## src/rtl/pipelined_adder.sv

```systemverilog
// Pipelined add/subtract unit: the operand is split into STAGES slices, one slice
// is added per clock and the carry is registered between stages.
module pipelined_adder #(
  parameter int WIDTH  = 32,
  parameter int STAGES = 4
) (
  input  logic             clk,
  input  logic             rst_n,
  input  logic             in_valid,
  output logic             in_ready,
  input  logic [WIDTH-1:0] a,
  input  logic [WIDTH-1:0] b,
  input  logic             cin,
  input  logic             sub,
  output logic             out_valid,
  input  logic             out_ready,
  output logic [WIDTH-1:0] sum,
  output logic             cout,
  output logic             ovf
);

  localparam int SW   = WIDTH / STAGES;
  localparam int LAST = STAGES - 1;

  logic             v_q  [STAGES];
  logic             c_q  [STAGES];
  logic [WIDTH-1:0] a_q  [STAGES];
  logic [WIDTH-1:0] b_q  [STAGES];
  logic [WIDTH-1:0] s_q  [STAGES];

  logic             iv   [STAGES];
  logic             ic   [STAGES];
  logic             nc   [STAGES];
  logic [WIDTH-1:0] ia   [STAGES];
  logic [WIDTH-1:0] ib   [STAGES];
  logic [WIDTH-1:0] isum [STAGES];
  logic [WIDTH-1:0] ns   [STAGES];
  logic [SW:0]      part;
  logic             adv;

  // The whole pipeline advances together, so a stalled sink freezes every stage.
  assign adv       = !v_q[LAST] | out_ready;
  assign in_ready  = adv;
  assign out_valid = v_q[LAST];
  assign sum       = s_q[LAST];
  assign cout      = c_q[LAST];
  assign ovf       = (a_q[LAST][WIDTH-1] == b_q[LAST][WIDTH-1]) &
                     (s_q[LAST][WIDTH-1] != a_q[LAST][WIDTH-1]);

  // Stage 0 takes the raw operands (b pre-inverted for subtract); later stages
  // take the previous stage's registers and fill in their own slice.
  always_comb begin
    iv[0]   = in_valid;
    ia[0]   = a;
    ib[0]   = sub ? ~b : b;
    ic[0]   = sub | cin;
    isum[0] = '0;
    for (int k = 1; k < STAGES; k++) begin
      iv[k]   = v_q[k-1];
      ia[k]   = a_q[k-1];
      ib[k]   = b_q[k-1];
      ic[k]   = c_q[k-1];
      isum[k] = s_q[k-1];
    end
    part = '0;
    for (int k = 0; k < STAGES; k++) begin
      part = {1'b0, ia[k][k*SW +: SW]} + {1'b0, ib[k][k*SW +: SW]} + {{SW{1'b0}}, ic[k]};
      ns[k]              = isum[k];
      ns[k][k*SW +: SW]  = part[SW-1:0];
      nc[k]              = part[SW];
    end
  end

  // Data registers load only with a valid beat, so bubbles leave results untouched.
  always_ff @(posedge clk or negedge rst_n) begin
    if (!rst_n) begin
      for (int k = 0; k < STAGES; k++) begin
        v_q[k] <= 1'b0;
        c_q[k] <= 1'b0;
        a_q[k] <= '0;
        b_q[k] <= '0;
        s_q[k] <= '0;
      end
    end else if (adv) begin
      for (int k = 0; k < STAGES; k++) begin
        v_q[k] <= iv[k];
        if (iv[k]) begin
          a_q[k] <= ia[k];
          b_q[k] <= ib[k];
          s_q[k] <= ns[k];
          c_q[k] <= nc[k];
        end
      end
    end
  end

endmodule

```

## config.mk

```make
export PLATFORM = asap7
export DESIGN_NAME = pipelined_adder
export DESIGN_NICKNAME = d
export VERILOG_FILES = /design/src/rtl/pipelined_adder.sv
export SDC_FILE = /design/constraint.sdc
export NUM_CORES = 1
export LEC_CHECK = 0
export BUFFER_PORTS_ARGS = -buffer_cell BUFx2_ASAP7_75t_R
export CAP_MARGIN = 40
export CORE_MARGIN = 1
export CORE_UTILIZATION = 50
export CORNER = TC
export CTS_BUF_LIST = BUFx8_ASAP7_75t_R BUFx16f_ASAP7_75t_R
export DETAILED_ROUTE_END_ITERATION = 8
export PLACE_DENSITY_LB_ADDON = 0.2
export SLEW_MARGIN = 30
export SYNTH_ARGS = -nofsm -noshare
export SYNTH_HDL_FRONTEND = slang
export SYNTH_SLANG_ARGS = --single-unit
```

## constraint.sdc

```tcl
# times in ps, capacitances in fF
create_clock -name clk -period 440 [get_ports clk]
set_input_delay 44 -clock clk [delete_from_list [all_inputs] [get_ports clk]]
set_output_delay 44 -clock clk [all_outputs]
set_load 10 [all_outputs]
```

* Word level (Yosys, flattened, before mapping)
Cells that the tools add are included.
** Word-level totals
- Bits in registers :: 344
- Bits of input ports :: 70
- Output and inout bits :: 36
- Logic and storage cells :: 40
** Operators by class
- Add/sub/neg operators :: 8
- Equal/unequal tests :: 2
- Mux-type cells :: 1
- Bitwise logic cells :: 4
- Reduce and logical (&&, ||, !) cells :: 5
** Operator list (count)
- 8-bit by 8-bit adder with 9-bit output :: 4
- 9-bit by 1-bit adder with 9-bit output :: 4
- 32-bit 2-to-1 mux :: 1
- 32-bit inverter :: 1
- 2-bit AND reduction :: 4
- 1-bit bitwise OR :: 2
- 1-bit AND :: 1
- 1-bit equality test :: 1
- 1-bit zero test :: 1
- 1-bit != test :: 1

* Logic depth before layout (Yosys ltp)
Gate-level depths: netlist (run 1).
- Depth after elaboration :: 4
- Gate-level depth with buffers :: 13
- Gate-level depth less buffers :: 12

* Worst setup path after synthesis (run 1)
No wires, ideal clock.
- Path type :: input port to flip-flop
- Start point :: in sub
- End point :: reg c_q[3] in the netlist's numbering
- Library setup time :: 18.8 ps
- Arrival :: 443.4 ps
- Required time :: 421.2 ps
- Slack :: -22.3 ps
- Stages :: 13
- Buffers on the path :: 4
- Cells stage by stage :: BUFx4f -> BUFx12f -> BUFx2 -> BUFx2 -> XNOR2x2 -> FAx1 -> FAx1 -> NAND2x1 -> MAJx2 -> AO22x1 -> AND3x1 -> AO32x1 -> OA21x2
** On the way
- Cells in the longest elaborated chain, start to end :: 3
- Elaborated cells on any way between the ends :: 4
- Those cells by class :: add/sub (2); mux (1); bitwise (1)
** Ends and longest elaborated chain
- start: declaration :: RTL line 14 : input logic sub,
- 32-bit 2-to-1 mux :: RTL line 55 : ib[0] = sub ? ~b : b;
- 8-bit by 8-bit adder with 9-bit output :: RTL line 67 : part = {1'b0, ia[k][k*SW +: SW]} + {1'b0, ib[k][k*SW +: SW]} + {{SW{1'b0}}, ic[k]};
- 9-bit by 1-bit adder with 9-bit output * :: RTL line 67
- end signal: indexed assignment :: RTL line 91 : c_q[k] <= nc[k];
- end: declaration :: RTL line 26 : logic c_q [STAGES];
Every way passes the cells marked *; elsewhere a longest branch is shown, timed or not.
A chain may end at the register's enable or synchronous reset.

* Worst setup path in the final report (run 1)
- Start point :: reg c_q[1] in the netlist's numbering
- End point :: reg s_q, in the netlist sum[31]
** On the way
- Cells in the longest elaborated chain, start to end :: 1
** Ends and longest elaborated chain
- 9-bit by 1-bit adder with 9-bit output :: RTL line 67
- end signal: indexed assignment :: RTL line 90 : s_q[k] <= ns[k];
- end: declaration :: RTL line 29 : logic [WIDTH-1:0] s_q [STAGES];
Every way passes these cells.

==> qor.yml, run 1 <==
hp-class: "input pin to register"
end_kind: "register"
core_area_um2: 273
r2r-end: "sum[31]$_DFFE_PN0P_"
syn_inst: 859
tritoncts: "built"
worstSetupPathType: "register to register"
critPathLaunch: "c_q[1]$_DFFE_PN0P_"
total_power_w: 0.00264
routabilityCongestion: 0.544
clk_pin_slew_worst_paths_ps: 16
yosysWarnings: 1
synth_cell_types: 33
hpwl_mm: 1.61
track_usage_pct: 8.05
crit_end: "sum[31]$_DFFE_PN0P_"
drive_gt1_share_pct: 40.0
row_count: 61
whs_path_depth: 3
final.setup.worst_slack_ps: 48.3
chipHeight_um: 18.6
min_period_over_period_pct: 89.0
slew_viol_final: 0
slew_headroom_pct: 40.6
arrival_ps: 451
pre_cts_slack_ps: 55.2
ys_seq_area_share_pct: 50.9
dr.pass1.iters: 3
worstPathMaxFanout: 3
viasPerCell: 6.32
multiInputGateArea_um2: 60.9
die_area_um2: 348
critPathLaunchType: "register"
io_pins: 106
worst_pin_slew_ps: 190
drtAntennaViolNets: 0
grt_start_max_net_pins: 78
rrSetupSlack_ps: 48
grt_pass1_vias: 7580
syn_to_final_growth_pct: 20.7
initial_core_util_pct: 50.7
postLayoutCoreUtil_pct: 61.2
fmax_mhz: 2550
drc: 0
netlist_area_um2: 139
cts_resized: 0
cp.required_ps: 499
r2r_start: "c_q[1]$_DFFE_PN0P_"
root_buffer: "BUFx8"
setup_viol: 0
synth-seq-cells: 186
htree_levels: 4
vias: 8325
syn_avg_cell_area_um2: 0.161
cts_buffers: 17
fin_crit_ps: 392
p_leak_nw: 111
hold_violations: 0
cts_sinks: 186
wire_per_inst_um: 1.69
drt_iter0_drc: 233
fill_cells: 1405
reg2reg_depth: 12
drt_wl_total_mm: 2.22
clockBufferDepth: 2
peakVddDrop_v: 0.00773
rsz0062_at_grt: "false"
clock_latency_ps: 83
die_w_um: 18.6
portBuffers: 105
seq_area_um2: 70.5
drv_cap: 0
p_per_area_nw_per_um2: 15800
status: "finished clean"
nets: 1263
fin_skew_ps: 8.82
tns_ps: 0
diodes: 0
gr-total-overflow: 0
grt_first_pass_wirelength_mm: 3.67
-- critical path, cell delays in order (launching register included) --
cell	delay [ps]
DFFASRHQNx1	66
INVx1	22
FAx1	20
INVx1	17
FAx1	26
INVx1	21
FAx1	27
MAJx2	36
MAJx2	31
MAJx2	29
MAJx2	28
XNOR2x2	29
OA21x2	20
-- cell families (layout without fill, tap and decap cells) --
logic type / after synthesis / count (layout) / share of synthesized area, %
fa+ha+maj: 41 / 41 / 4.46
buf+inv: 123 / 274 / 5.13
flops: 186 / 186 / 50.9
compound gates: 221 / 221 / 17.4
xor+xnor: 73 / 73 / 8.46
other cells: 1 / 186 / 0.0316
simple gates: 214 / 214 / 13.6
-- synth_stat cells --
| library cell | instances | share of area (%) |
|---|---|---|
| NAND2x2 | 1 | 0.11 |
| OAI22x1 | 2 | 0.21 |
| INVx2 | 3 | 0.13 |
| TIEHIx1 | 1 | 0.032 |
| XNOR2x2 | 31 | 3.6 |
| XNOR2x1 | 1 | 0.13 |
| AOI21x1 | 73 | 6.1 |
| XOR2x2 | 41 | 4.7 |
| NAND3x1 | 1 | 0.12 |
| BUFx4f | 1 | 0.084 |
| OR3x1 | 5 | 0.32 |
| AO22x1 | 1 | 0.095 |
| AND2x2 | 70 | 4.4 |
| NOR2x1 | 29 | 1.8 |
| OAI21x1 | 4 | 0.34 |
| INVx1 | 73 | 2.3 |
| AOI211x1 | 3 | 0.38 |
| AO221x1 | 5 | 0.53 |
| BUFx12f | 1 | 0.19 |
| AO21x1 | 33 | 2.1 |
| OA21x2 | 86 | 6.3 |
| OA22x2 | 4 | 0.42 |
| MAJx2 | 30 | 2.8 |
| AO32x1 | 1 | 0.084 |
| DFFASRHQNx1 | 186 | 51 |
| BUFx2 | 44 | 2.3 |
| BUFx6f | 1 | 0.11 |
| FAx1 | 11 | 1.6 |
| OA211x2 | 8 | 0.67 |
| OR2x2 | 7 | 0.44 |
| AND3x1 | 11 | 0.69 |
| AOI22x1 | 1 | 0.11 |
| NAND2x1 | 90 | 5.7 |
-- sequential cells by signal (all words and copies together), names as in the netlist --
name,cells
c_q,3
a_q,49
cout,1
isum,48
sum,32
b_q,49
out_valid,1
iv,3
-- through the flow --
step	hold WS [ps]	instance area (µm²)	cells
5_1_grt	0.505	167	1317
3_5_place_dp	57.6	156	1239
3_3_place_gp	57.1	156	1239
6_report	2.27	167	1317
4_1_cts	0.105	167	1310
2_1_floorplan	22.8	147	1044
-- final cells by class --
| type | instances | share of cell area (%) |
|---|---|---|
| flip-flops and latches | 186 | 42.2 |
| multi-input cells | 549 | 36.4 |
| repair buffers | 166 | 7.50 |
| tie cells | 186 | 4.87 |
| clock buffers | 17 | 3.18 |
| well taps | 122 | 2.13 |
| inverters | 76 | 2.02 |
| clock inverters | 15 | 1.70 |
-- per-layer routing --
metal | track usage, % | vias up | wire length [µm] | share of wire (%)
M1 | - | 3199 | - | -
M2 | 21.1 | 4695 | 962 | 43
M3 | 14.4 | 360 | 1020 | 46
M4 | 2.55 | 71 | 170 | 7.7
M5 | 2.22 | 0 | 70 | 3.2
M6 | 0 | 0 | 0 | 0
M7 | 0 | - | 0 | 0
-- where the power goes --
part	total, W	internal, W	switching (W)
Combinational	0.00114	0.000547	0.000597
Clock	0.000510	0.000280	0.000230
Sequential	0.000985	0.000810	0.000175
Total	0.00264	0.00164	0.00100
-- cell usage in the layout, fill, tap and decap left out, types with 2 or more instances in the layout --
cell,n
NOR2x1,29
FAx1,11
INVx6,2
INVx5,5
OR3x1,5
CKINVDCx6p67,2
OR2x2,7
INVx1,74
INVx2,3
BUFx6f,3
AND2x2,70
OA22x2,4
BUFx3,12
AO21x1,33
DFFASRHQNx1,186
TIEHIx1,186
OA211x2,8
XNOR2x2,31
NAND2x1,90
OAI22x1,2
CKINVDCx5p33,3
BUFx2,150
OAI21x1,4
XOR2x2,41
BUFx16f,16
AND3x1,11
MAJx2,30
AO221x1,5
AOI211x1,3
OA21x2,86
AOI21x1,73
-- worst min-delay path by stage --
stage / start / endpoint
3_3_place_gp: a_q[95]$_DFFE_PN0P_ / a_q[95]$_DFFE_PN0P_
4_1_cts: a[19] / a_q[115]$_DFFE_PN0P_
6_report: a[23] / a_q[119]$_DFFE_PN0P_
2_1_floorplan: rst_n / a_q[104]$_DFFE_PN0P_
5_1_grt: a[23] / a_q[119]$_DFFE_PN0P_
3_5_place_dp: a_q[92]$_DFFE_PN0P_ / a_q[92]$_DFFE_PN0P_
-- what timing repair did --
action | in CTS | in global routing
hold endpoints to repair | 65 | 7
setup buffers | 0 | 0
hold buffers | 39 | 7
Note: power is estimated with default switching activity, not from simulation.
==> inputs of run 2 (changes only) <==
clock period = 450 ps   (was 440 ps; I/O delays follow)
==> qor.yml, run 2 (synthesis results as in run 1) <==
slew_viol_final: 0  # unchanged
fmax_mhz: 2550  # about the same
worstSetupPathType: "register to register"  # unchanged
whs_path_depth: 3  # unchanged
r2r-end: "sum[31]$_DFFE_PN0P_"  # unchanged
fin_skew_ps: 8.77  # was 8.82 ps
hold_path_end: "a_q[118]$_DFFE_PN0P_"  # was a_q[119]$_DFFE_PN0P_
drt_wl_total_mm: 2.23  # was 2.22 mm
drc: 0  # unchanged
viasPerCell: 6.35  # was 6.32
clkPwrFrac_pct: 20.0  # was 19.3%
clockBufferDepth: 2  # unchanged
worst_pin_slew_ps: 187  # was 190 ps
nets: 1254  # was 1,263
worstPathMaxFanout: 3  # unchanged
arrival_ps: 453  # was 451 ps
grt_pass1_vias: 7589  # was 7,580
vias: 8303  # was 8,325
cts_sinks: 186  # unchanged
die_w_um: 18.6  # unchanged
cts_resized: 0  # unchanged
tns_ps: 0  # unchanged
swShare_pct: 38.2  # was 38.0%
slew_headroom_pct: 41.5  # was 40.6%
hp-class: "input pin to register"  # unchanged
portBuffers: 105  # unchanged
p_comb_share_pct: 43.1  # was 43.4%
dr.pass1.iters: 4  # was 3
fin_crit_ps: 392  # about the same
p_int_w: 0.00161  # was 0.00164 W
cts_setup_buffers: 0  # unchanged
most-common-layout-cells: "DFFASRHQNx1, TIEHIx1, BUFx2"  # unchanged
grt_first_pass_wirelength_mm: 3.76  # was 3.67 mm
clock_latency_ps: 82  # was 83 ps
cts_hold_buf: 31  # was 39
p_leak_nw: 111  # about the same
gr-total-overflow: 0  # unchanged
netSwitchingPower_w: 0.000994  # was 0.00100 W
whs_ps: 2.30  # was 2.27 ps
status: "finished clean"  # unchanged
tritoncts: "built"  # unchanged
final.setup.worst_slack_ps: 57.5  # was 48.3 ps
drv_cap: 0  # unchanged
rrSetupSlack_ps: 58  # was 48 ps
cts_buffers: 17  # unchanged
postLayoutCoreUtil_pct: 61.3  # was 61.2%
hp-start: "a[22]"  # was a[23]
end_kind: "register"  # unchanged
root_buffer: "BUFx8"  # unchanged
r2r_start: "c_q[1]$_DFFE_PN0P_"  # unchanged
row_count: 61  # unchanged
cp.required_ps: 511  # was 499 ps
drt_iter0_drc: 259  # was 233
critPathLaunchType: "register"  # unchanged
syn_to_final_growth_pct: 20.9  # was 20.7%
io_pins: 106  # unchanged
p_per_area_nw_per_um2: 15500  # was 15,800 nW/µm²
hold_violations: 0  # unchanged
reg2reg_depth: 12  # unchanged
initial_core_util_pct: 50.7  # unchanged
die_area_um2: 348  # unchanged
peakVddDrop_v: 0.00726  # was 0.00773 V
routabilityCongestion: 0.558  # was 0.544
drtAntennaViolNets: 0  # unchanged
pre_cts_slack_ps: 60.2  # was 55.2 ps
rsz0062_at_grt: "false"  # unchanged
chipHeight_um: 18.6  # unchanged
htree_levels: 4  # unchanged
hpwl_mm: 1.64  # was 1.61 mm
drive_gt1_share_pct: 39.6  # was 40.0%
core_area_um2: 273  # unchanged
min_period_over_period_pct: 87.2  # was 89.0%
wire_per_inst_um: 1.71  # was 1.69 µm
clk_pin_slew_worst_paths_ps: 16  # about the same
setup_viol: 0  # unchanged
grt_start_max_net_pins: 77  # was 78
pwr-share-seq_pct: 36.9  # was 37.3%
track_usage_pct: 8.26  # was 8.05%
diodes: 0  # unchanged
fill_cells: 1427  # was 1,405
## run 2: layout make-up
cell class	count	area, µm²	share of cell area, %
multi-input combinational	549	60.9	36.3
sequential	186	70.5	42.1
timing repair buffer	157	12.0	7.16
tie	186	8.14	4.86
clock buffer	17	5.31	3.17
clock inverter	15	3.70	2.21
tap	122	3.56	2.12
inverter	76	3.37	2.01
## run 2: how the worst max path moves through the flow
stage                            start                   end  cells after the start
floorplan                          sub    c_q[3]$_DFFE_PN0P_                     13
global placement    c_q[2]$_DFFE_PN0P_  isum[23]$_DFFE_PN0P_                     12
detailed placement  c_q[2]$_DFFE_PN0P_  isum[23]$_DFFE_PN0P_                     12
CTS                 c_q[2]$_DFFE_PN0P_  isum[23]$_DFFE_PN0P_                     12
global route        c_q[2]$_DFFE_PN0P_  isum[23]$_DFFE_PN0P_                     12
finish              c_q[1]$_DFFE_PN0P_   sum[31]$_DFFE_PN0P_                     12
## run 2: power groups by stage
stage          Sequential [W]  Clock (W)  Combinational, W
2_1_floorplan        0.000947          0          0.000999
3_3_place_gp         0.000970          0           0.00111
3_5_place_dp         0.000973          0           0.00112
4_1_cts              0.000962   0.000523           0.00113
5_1_grt              0.000975   0.000539           0.00117
6_report             0.000960   0.000519           0.00112
## run 2: metrics by stage
step                power [W]  area, µm²  instances
global placement      0.00208        156       1238
global route          0.00269        167       1308
finish                0.00260        167       1308
detailed placement    0.00209        156       1238
CTS                   0.00261        167       1301
floorplan             0.00195        147       1044
## run 2: routing by layer
layer | up-vias | wire, µm | GRT usage, %
M2 | 4698 | 976 | 21.6
M4 | 67 | 163 | 2.50
M5 | 0 | 70 | 2.32
M6 | 0 | 0 | 0
M7 | - | 0 | 0
M1 | 3183 | - | -
M3 | 355 | 1020 | 14.8
## run 2: critical path: stages, from the launching register on
cell         delay [ps]
DFFASRHQNx1          67
INVx1                22
FAx1                 21
INVx1                18
FAx1                 26
INVx1                21
FAx1                 28
MAJx2                36
MAJx2                31
MAJx2                29
MAJx2                28
XNOR2x2              29
OA21x2               20
==> inputs of run 3 (changes only) <==
PLACE_DENSITY = 0.81   (was not set)
PLACE_DENSITY_LB_ADDON = not set   (was 0.2)
==> qor.yml, run 3 (synthesis results as in run 1) <==
status: "finished clean"  # unchanged
fin_skew_ps: 7.00  # was 8.77 ps
whs_path_depth: 3  # unchanged
routabilityCongestion: 0.544  # was 0.558
fill_cells: 1305  # was 1,427
portBuffers: 105  # unchanged
track_usage_pct: 8.13  # was 8.26%
cts_resized: 0  # unchanged
syn_to_final_growth_pct: 19.4  # was 20.9%
m4WireLength_um: 178  # was 163 µm
final_cells: 1304  # was 1,308
hp-class: "input pin to register"  # unchanged
p_per_area_nw_per_um2: 15500  # about the same
drv_cap: 0  # unchanged
setup_viol: 0  # unchanged
tns_ps: 0  # unchanged
fin_crit_ps: 395  # was 392 ps
chipHeight_um: 18.6  # unchanged
m2_length_um: 913  # was 976 µm
grt_start_max_net_pins: 148  # was 77
top_layer: "M5"  # unchanged
drive_gt1_share_pct: 39.3  # was 39.6%
drc: 0  # unchanged
drt_iter0_drc: 197  # was 259
reg2reg_depth: 12  # unchanged
hpwl_mm: 1.62  # was 1.64 mm
clock_latency_ps: 80  # was 82 ps
whs_ps: 2.65  # was 2.30 ps
gr-total-overflow: 0  # unchanged
dr.pass1.iters: 4  # unchanged
rsz0062_at_grt: "false"  # unchanged
postLayoutCoreUtil_pct: 60.6  # was 61.3%
clk_pin_slew_worst_paths_ps: 15  # was 16 ps
root_buffer: "BUFx8"  # unchanged
row_count: 61  # unchanged
die_area_um2: 348  # unchanged
die_w_um: 18.6  # unchanged
hold_violations: 0  # unchanged
worst_pin_slew_ps: 187  # about the same
cp.required_ps: 508  # was 511 ps
viasPerCell: 6.34  # was 6.35
htree_levels: 4  # unchanged
initial_core_util_pct: 50.7  # unchanged
diodes: 0  # unchanged
grt_first_pass_wirelength_mm: 3.70  # was 3.76 mm
end_kind: "register"  # unchanged
worstPathMaxFanout: 3  # unchanged
vias: 8262  # was 8,303
slew_headroom_pct: 41.5  # about the same
drtAntennaViolNets: 0  # unchanged
grt_pass1_vias: 7780  # was 7,589
fmax_mhz: 2530  # was 2550 MHz
nets: 1250  # was 1,254
peakVddDrop_v: 0.00935  # was 0.00726 V
dr_wl_m3_mm: 1.07  # was 1.02 mm
dpl.cell_count: 1236  # was 1,238
tritoncts: "built"  # unchanged
critPathLaunchType: "register"  # unchanged
slew_viol_final: 0  # unchanged
most-common-layout-cells: "DFFASRHQNx1, TIEHIx1, BUFx2"  # unchanged
arrival_ps: 453  # about the same
min_period_over_period_pct: 87.7  # was 87.2%
worstSetupPathType: "register to register"  # unchanged
cts_buffers: 17  # unchanged
core_area_um2: 273  # unchanged
wire_per_inst_um: 1.71  # about the same
drt_wl_total_mm: 2.23  # about the same
p_leak_nw: 111  # about the same
clockBufferDepth: 2  # unchanged
cts_sinks: 186  # unchanged
io_pins: 106  # unchanged
-- run 3: final timing paths --
kind	from	slack, ps	to
setup / recovery	c_q[1]$_DFFE_PN0P_	55	sum[31]$_DFFE_PN0P_
hold / removal	a[16]	3	a_q[112]$_DFFE_PN0P_
setup reg to reg	c_q[1]$_DFFE_PN0P_	55	sum[31]$_DFFE_PN0P_
hold reg to reg	b_q[91]$_DFFE_PN0P_	57	b_q[91]$_DFFE_PN0P_
max in group asynchronous	rst_n	298	a_q[58]$_DFFE_PN0P_
min in group asynchronous	rst_n	13	sum[16]$_DFFE_PN0P_
-- run 3: area by class of cell --
cell class	count	area (µm²)	area share, %
clock buffers	18	5.48	3.32
clock inverters	14	1.41	0.855
inverters	76	3.37	2.04
multi-input cells	549	60.9	36.8
flip-flops and latches	186	70.5	42.6
well taps	122	3.56	2.15
tie cells	186	8.14	4.92
repair buffers	153	12.0	7.27
-- run 3: routing by layer --
layer | vias to the layer above | global-route usage, %
M1 | 3175 | -
M3 | 414 | 15.3
M6 | 0 | 0
M7 | - | 0
M4 | 68 | 2.40
M2 | 4605 | 20.4
M5 | 0 | 2.29
-- run 3: what timing repair did --
item	in CTS	in global routing
setup buffers	0	0
hold buffers	29	6
endpoints found under the hold margin	60	9
-- run 3: report_power, final --
group / leakage [nW] / total, W / switching [W] / internal (W)
logic: 65.6 / 0.00112 / 0.000588 / 0.000536
clock network: 10.0 / 0.000477 / 0.000204 / 0.000273
registers: 35.0 / 0.000962 / 0.000170 / 0.000792
total: 111 / 0.00256 / 0.000962 / 0.00160
-- run 3: worst max-delay path: stages, from the launching register on --
cell and delay (ps):
DFFASRHQNx1 64, INVx1 22, FAx1 22, INVx1 18
FAx1 26, INVx1 20, FAx1 27, MAJx2 36
MAJx2 31, MAJx2 30, MAJx2 28, XNOR2x2 29
OA21x2 20
-- run 3: per-stage QoR --
step | setup slack (ps) | total power (W) | cell area, µm²
global route | 43.3 | 0.00265 | 165
floorplan | 2.75 | 0.00195 | 147
CTS | 54.2 | 0.00257 | 164
finish | 55.4 | 0.00256 | 165
global placement | 65.6 | 0.00207 | 155
detailed placement | 58.4 | 0.00209 | 155
